### src/rtl/l1d_port_arbiter.sv
// l1d_port_arbiter: shares one L1D request/response port between the
// load/store unit (requester 0) and the prefetch/page-walk engine
// (requester 1). Round-robin grant into a one-entry issue slot, a per-requester
// outstanding-request limit, and response routing by the requester-ID tag MSB.
module l1d_port_arbiter #(
    parameter int unsigned TAG_WIDTH       = 4,
    parameter int unsigned MAX_OUTSTANDING = 4
) (
    input  logic                      clk_in,
    input  logic                      rst_in,
    // requester side
    input  logic [1:0]                req_valid_in,
    output logic [1:0]                req_ready_out,
    input  logic [1:0]                req_we_in,
    input  logic [1:0][63:0]          req_addr_in,
    input  logic [1:0][63:0]          req_value_in,
    input  logic [1:0][TAG_WIDTH-1:0] req_tag_in,
    // L1D request side
    output logic                      l1d_valid_out,
    input  logic                      l1d_ready_in,
    output logic                      l1d_we_out,
    output logic [63:0]               l1d_addr_out,
    output logic [63:0]               l1d_value_out,
    output logic [TAG_WIDTH:0]        l1d_tag_out,
    // L1D response side
    input  logic                      l1d_resp_valid_in,
    input  logic [TAG_WIDTH:0]        l1d_resp_tag_in,
    input  logic [63:0]               l1d_resp_value_in,
    input  logic                      l1d_resp_we_in,
    // routed responses
    output logic [1:0]                resp_valid_out,
    output logic [TAG_WIDTH-1:0]      resp_tag_out,
    output logic [63:0]               resp_value_out,
    output logic                      resp_we_out,
    output logic                      err_out
);

    localparam int unsigned CNT_W  = $clog2(MAX_OUTSTANDING + 1);
    localparam int unsigned DATA_W = 64;

    typedef enum logic {
        S_EMPTY = 1'b0,
        S_FULL  = 1'b1
    } slot_state_e;

    // issue slot and arbitration state
    slot_state_e           state_q;
    logic                  ptr_q;
    logic                  we_q;
    logic [DATA_W-1:0]     addr_q;
    logic [DATA_W-1:0]     value_q;
    logic [TAG_WIDTH:0]    tag_q;

    // outstanding counters
    logic [CNT_W-1:0]      cnt_q [2];
    logic [CNT_W-1:0]      cnt_d [2];

    // response path
    logic [1:0]            resp_valid_q;
    logic [TAG_WIDTH-1:0]  resp_tag_q;
    logic [DATA_W-1:0]     resp_value_q;
    logic                  resp_we_q;
    logic                  err_q;
    logic                  err_d;

    // arbitration signals
    logic [1:0]            eligible;
    logic [1:0]            grant;
    logic                  grant_id;
    logic                  both_elig;
    logic                  slot_free;
    logic                  hs;
    logic [1:0]            inc;
    logic [1:0]            resp_hit;
    logic [1:0]            dec;
    logic                  bad_resp;

    // Eligibility, round-robin choice and the combinational accept
    always_comb begin
        eligible  = 2'b00;
        grant     = 2'b00;
        grant_id  = 1'b0;
        for (int i = 0; i < 2; i++) begin
            eligible[i] = req_valid_in[i] & (cnt_q[i] < CNT_W'(MAX_OUTSTANDING));
        end
        both_elig = &eligible;
        if (both_elig) begin
            grant_id = ptr_q;
        end else if (eligible[1]) begin
            grant_id = 1'b1;
        end
        if (|eligible) begin
            grant = grant_id ? 2'b10 : 2'b01;
        end
        // a stalled slot blocks new grants, so no re-arbitration while stalled
        slot_free     = (state_q == S_EMPTY) | l1d_ready_in;
        req_ready_out = grant & {2{slot_free}};
        hs            = |(req_valid_in & req_ready_out);
    end

    // Counter next-state: +1 on handshake, -1 on a response, both -> hold
    always_comb begin
        inc      = hs ? grant : 2'b00;
        resp_hit = 2'b00;
        if (l1d_resp_valid_in) begin
            resp_hit = l1d_resp_tag_in[TAG_WIDTH] ? 2'b10 : 2'b01;
        end
        dec      = 2'b00;
        bad_resp = 1'b0;
        for (int i = 0; i < 2; i++) begin
            cnt_d[i] = cnt_q[i];
            dec[i]   = resp_hit[i] & (cnt_q[i] != '0);
            // a response with nothing outstanding is a protocol error; count stays put
            if (resp_hit[i] && (cnt_q[i] == '0)) begin
                bad_resp = 1'b1;
            end
            if (inc[i] && !dec[i]) begin
                cnt_d[i] = cnt_q[i] + CNT_W'(1);
            end else if (dec[i] && !inc[i]) begin
                cnt_d[i] = cnt_q[i] - CNT_W'(1);
            end
        end
        err_d = err_q | bad_resp;
    end

    // Issue slot FSM with latched request fields and round-robin pointer
    always_ff @(posedge clk_in) begin
        if (rst_in) begin
            state_q <= S_EMPTY;
            ptr_q   <= 1'b0;
            we_q    <= 1'b0;
            addr_q  <= '0;
            value_q <= '0;
            tag_q   <= '0;
        end else begin
            case (state_q)
                S_EMPTY: begin
                    if (hs) begin
                        state_q <= S_FULL;
                    end
                end
                S_FULL: begin
                    // a same-cycle handshake refills the slot back-to-back
                    if (!hs && l1d_ready_in) begin
                        state_q <= S_EMPTY;
                    end
                end
                default: state_q <= S_EMPTY;
            endcase
            if (hs) begin
                we_q    <= req_we_in[grant_id];
                addr_q  <= req_addr_in[grant_id];
                value_q <= req_value_in[grant_id];
                tag_q   <= {grant_id, req_tag_in[grant_id]};
                // pointer only moves when there was an actual contest
                if (both_elig) begin
                    ptr_q <= ~grant_id;
                end
            end
        end
    end

    // Outstanding counters and sticky error flag
    always_ff @(posedge clk_in) begin
        if (rst_in) begin
            for (int i = 0; i < 2; i++) begin
                cnt_q[i] <= '0;
            end
            err_q <= 1'b0;
        end else begin
            for (int i = 0; i < 2; i++) begin
                cnt_q[i] <= cnt_d[i];
            end
            err_q <= err_d;
        end
    end

    // Registered one-cycle response routing
    always_ff @(posedge clk_in) begin
        if (rst_in) begin
            resp_valid_q <= 2'b00;
            resp_tag_q   <= '0;
            resp_value_q <= '0;
            resp_we_q    <= 1'b0;
        end else begin
            resp_valid_q <= resp_hit;
            if (l1d_resp_valid_in) begin
                resp_tag_q   <= l1d_resp_tag_in[TAG_WIDTH-1:0];
                resp_value_q <= l1d_resp_value_in;
                resp_we_q    <= l1d_resp_we_in;
            end
        end
    end

    assign l1d_valid_out  = (state_q == S_FULL);
    assign l1d_we_out     = we_q;
    assign l1d_addr_out   = addr_q;
    assign l1d_value_out  = value_q;
    assign l1d_tag_out    = tag_q;
    assign resp_valid_out = resp_valid_q;
    assign resp_tag_out   = resp_tag_q;
    assign resp_value_out = resp_value_q;
    assign resp_we_out    = resp_we_q;
    assign err_out        = err_q;

endmodule
### config.mk
export PLATFORM = ihp-sg13g2
export DESIGN_NAME = l1d_port_arbiter
export DESIGN_NICKNAME = d
export VERILOG_FILES = /design/src/rtl/l1d_port_arbiter.sv
export SDC_FILE = /design/constraint.sdc
export NUM_CORES = 1
export LEC_CHECK = 0
export BUFFER_PORTS_ARGS = -buffer_cell sg13g2_buf_2
export CAP_MARGIN = 20
export CORE_MARGIN = 17
export CORE_UTILIZATION = 53
export CTS_CLUSTER_DIAMETER = 40
export DETAILED_ROUTE_END_ITERATION = 10
export PLACE_DENSITY = 0.95
export RECOVER_POWER = 50
export SLEW_MARGIN = 20
export SYNTH_ARGS = -nofsm -noshare
export SYNTH_HDL_FRONTEND = slang
export SYNTH_SLANG_ARGS = --single-unit
### constraint.sdc
create_clock -name clk_in -period 2.22 [get_ports clk_in]
set_input_delay 0.111 -clock clk_in [delete_from_list [all_inputs] [get_ports clk_in]]
set_output_delay 0.111 -clock clk_in [all_outputs]
set_load 0.005 [all_outputs]
==> run metrics <==
number of global-route vias before repair=12500; Synth top area share=0.521; DIE HEIGHT=229 um; worst skew pair latency=0.31 ns; n_taps=0; worst hold path class=in2reg; Worst R2R Setup Slack=0.57 ns; Die X=229 um; Initial Utilization=0.537; initial antenna violation count=0; Vias/cell=6.06; clock root buffer=buf_8; final worst hold slack=0.0222 ns; Mapped Area=0.0201 mm^2; commonest non-fill, non-tap cell in the layout=buf_2; Ant. Diodes=0; Setup-failing EPs final=0; fin nets=2513; switch share=0.198; CP required=2.11 ns; DRT antenna net count=0; Post-Route WL=71000 um; Fin. Hold Viols=0; post-DP HPWL=48300 um; Max IR drop VDD=0.00900 V; CORE AREA=0.0375 mm^2; GRT Total Usage=0.165; H-tree depth=3; synth warn=1; Flop pwr share=0.477; clock power share=0.417; Power Dens Cells=408 mW/mm^2; cells on worst reg2reg path=8; Final Power=12.0 mW; count of cell types in the netlist=29; max_cap viols=0; worst setup path class=reg2out; Setup Buffers After CTS=0; Mapped Avg Cell Area=15.9 um^2; Synth area leader=dfrbpq_1; Cells after Synth=1266; CTS Sinks=214; Seq/Total Area, Yosys=0.521; Worst Skew=0.0135 ns; Synth Flop Type=dfrbpq_1; Avg WL per Cell=32.3 um; CTS tree=done; final period utilization=0.768; 1st-iter DRT viols=1424; I/O Buffers=550; Core Util, Final=0.782; commonest non-fill, non-tap cells in the layout=buf_2, buf_1, nor2b_1; Crit path arrival time=1.59 ns; drt pass-1 iters=5; area delta synth->final=45.6%; Num CTS Buffers=48; status=completed; critical path peak fanout=7; pin count of the biggest net entering global routing=9; RSZ-0062 raised after global routing=false; Tmin final=1.70 ns; drt drc=0; Int Pwr=9.60 mW; FP Rows=51; CP endpoint kind=primary output; Least-Margin Pin Slew=0.341 ns; clk slew on worst S/H paths=0.02 ns; fmax=587 MHz; beginning of the worst register-to-register path=cnt_q[0][5]; count of pins over their slew limit=0; Lkg Pwr=766 nW; full die area=0.0524 mm^2; fraction of final layout cells sized beyond drive strength 1=0.195; hold-critical path depth=3; Sw Pwr=2.37 mW; hold path start=l1d_resp_value_in[13]; first-pass GRT wire length=97800 um; startpoint types=register; Combinational Power Share=0.106; Yosys reg bits=214; RR Endpoint=l1d_addr_out[39]; RePlAce Congestion=0.634; max-fanout violation count=0; Area contributors post-synth=dfrbpq_1, nor2b_1, a22oi_1, o21ai_1, inv_1; hold endpoint=resp_value_out[13]; io pins=551; relative slew slack=0.864; post-route setup TNS=0 ns; vias post-DR=13300; Max clock buf depth=3; grt total ovfl=0
==> per-stage QoR <==
step	setup WS [ns]	std cells	cell area [um^2]
6_report	0.515	2200	29300
3_3_place_gp	0.733	2075	26400
4_1_cts	0.459	2194	29600
3_5_place_dp	0.710	2075	26400
5_1_grt	0.285	2200	29300
2_1_floorplan	1.26	1479	21700
==> worst max-delay path, stage by stage (launching register included) <==
cell	delay, ns
dfrbpq_1	0.24
nor2b_2	0.09
a221oi_1	0.31
buf_2	0.22
buf_2	0.15
buf_1	0.17
buf_2	0.12
==> per-layer routing <==
layer,share of wire,vias up,global-route usage,routed length [um]
Metal5,0.0021,-,0,146
Metal4,0.12,26,0.0216,8590
Metal3,0.39,1053,0.229,27400
Metal2,0.49,6317,0.433,34900
Metal1,-,5940,-,-
==> worst max path at each step <==
stage,start,slack [ns],endpoint
2_1_floorplan,cnt_q[0][5],1.26,l1d_addr_out[26]
4_1_cts,cnt_q[0][2],0.46,req_ready_out[1]
3_5_place_dp,cnt_q[0][2],0.71,l1d_addr_out[14]
3_3_place_gp,cnt_q[0][2],0.73,l1d_addr_out[58]
5_1_grt,cnt_q[0][5],0.29,req_ready_out[0]
6_report,cnt_q[0][2],0.52,req_ready_out[1]
==> cell type report <==
cell class / count / area (um^2)
Clock inverter: 19 / 143
Fill cell: 1478 / 8170
Inverter: 139 / 757
Sequential cell: 214 / 10500
Timing Repair Buffer: 751 / 6510
Tie cell: 214 / 1550
Clock buffer: 60 / 2370
Multi-Input combinational cell: 803 / 7490
==> repair_timing <==
action,in CTS,in global routing
resized for setup,0,0
hold endpoints to repair,40,6
hold buffers,40,6
==> sequential cells by signal, indices dropped and copies added, names as in the netlist <==
register	count
resp_valid_out	2
l1d_addr_out	64
l1d_we_out	1
resp_we_out	1
l1d_valid_out	1
cnt_q	6
resp_value_out	64
resp_tag_out	4
ptr_q	1
err_out	1
l1d_tag_out	5
l1d_value_out	64
==> kinds of logic (layout without fill, tap and decap cells) <==
logic type,count (synthesis),after routing,synth area share
other cells,1,214,0.000361
xor+xnor,1,1,0.000721
flops,214,214,0.521
simple gates,451,451,0.199
compound gates,349,349,0.170
mux,2,2,0.00180
buf+inv,248,969,0.107
==> power groups by stage <==
stage / sequential, mW / combinational (mW) / clock, mW
3_5_place_dp: 5.74 / 1.17 / 0
5_1_grt: 5.73 / 1.37 / 5.14
3_3_place_gp: 5.73 / 1.13 / 0
6_report: 5.71 / 1.27 / 4.98
4_1_cts: 5.71 / 1.25 / 4.92
2_1_floorplan: 5.71 / 0.643 / 0
==> cells in the mapped netlist, types with 2 or more instances <==
master / count
nor2b_1: 270
dfrbpq_1: 214
inv_1: 139
o21ai_1: 135
a22oi_1: 133
a21oi_1: 77
nand2b_1: 75
nand2_1: 72
buf_1: 52
buf_8: 24
buf_2: 17
buf_4: 14
nor2_1: 10
nor3_1: 8
nor4_1: 3
nor4_2: 3
a221oi_1: 2
and4_1: 2
buf_16: 2
mux2_1: 2
nand3_1: 2
nor2b_2: 2
or3_1: 2
Note: power is estimated with default switching activity, not from simulation.
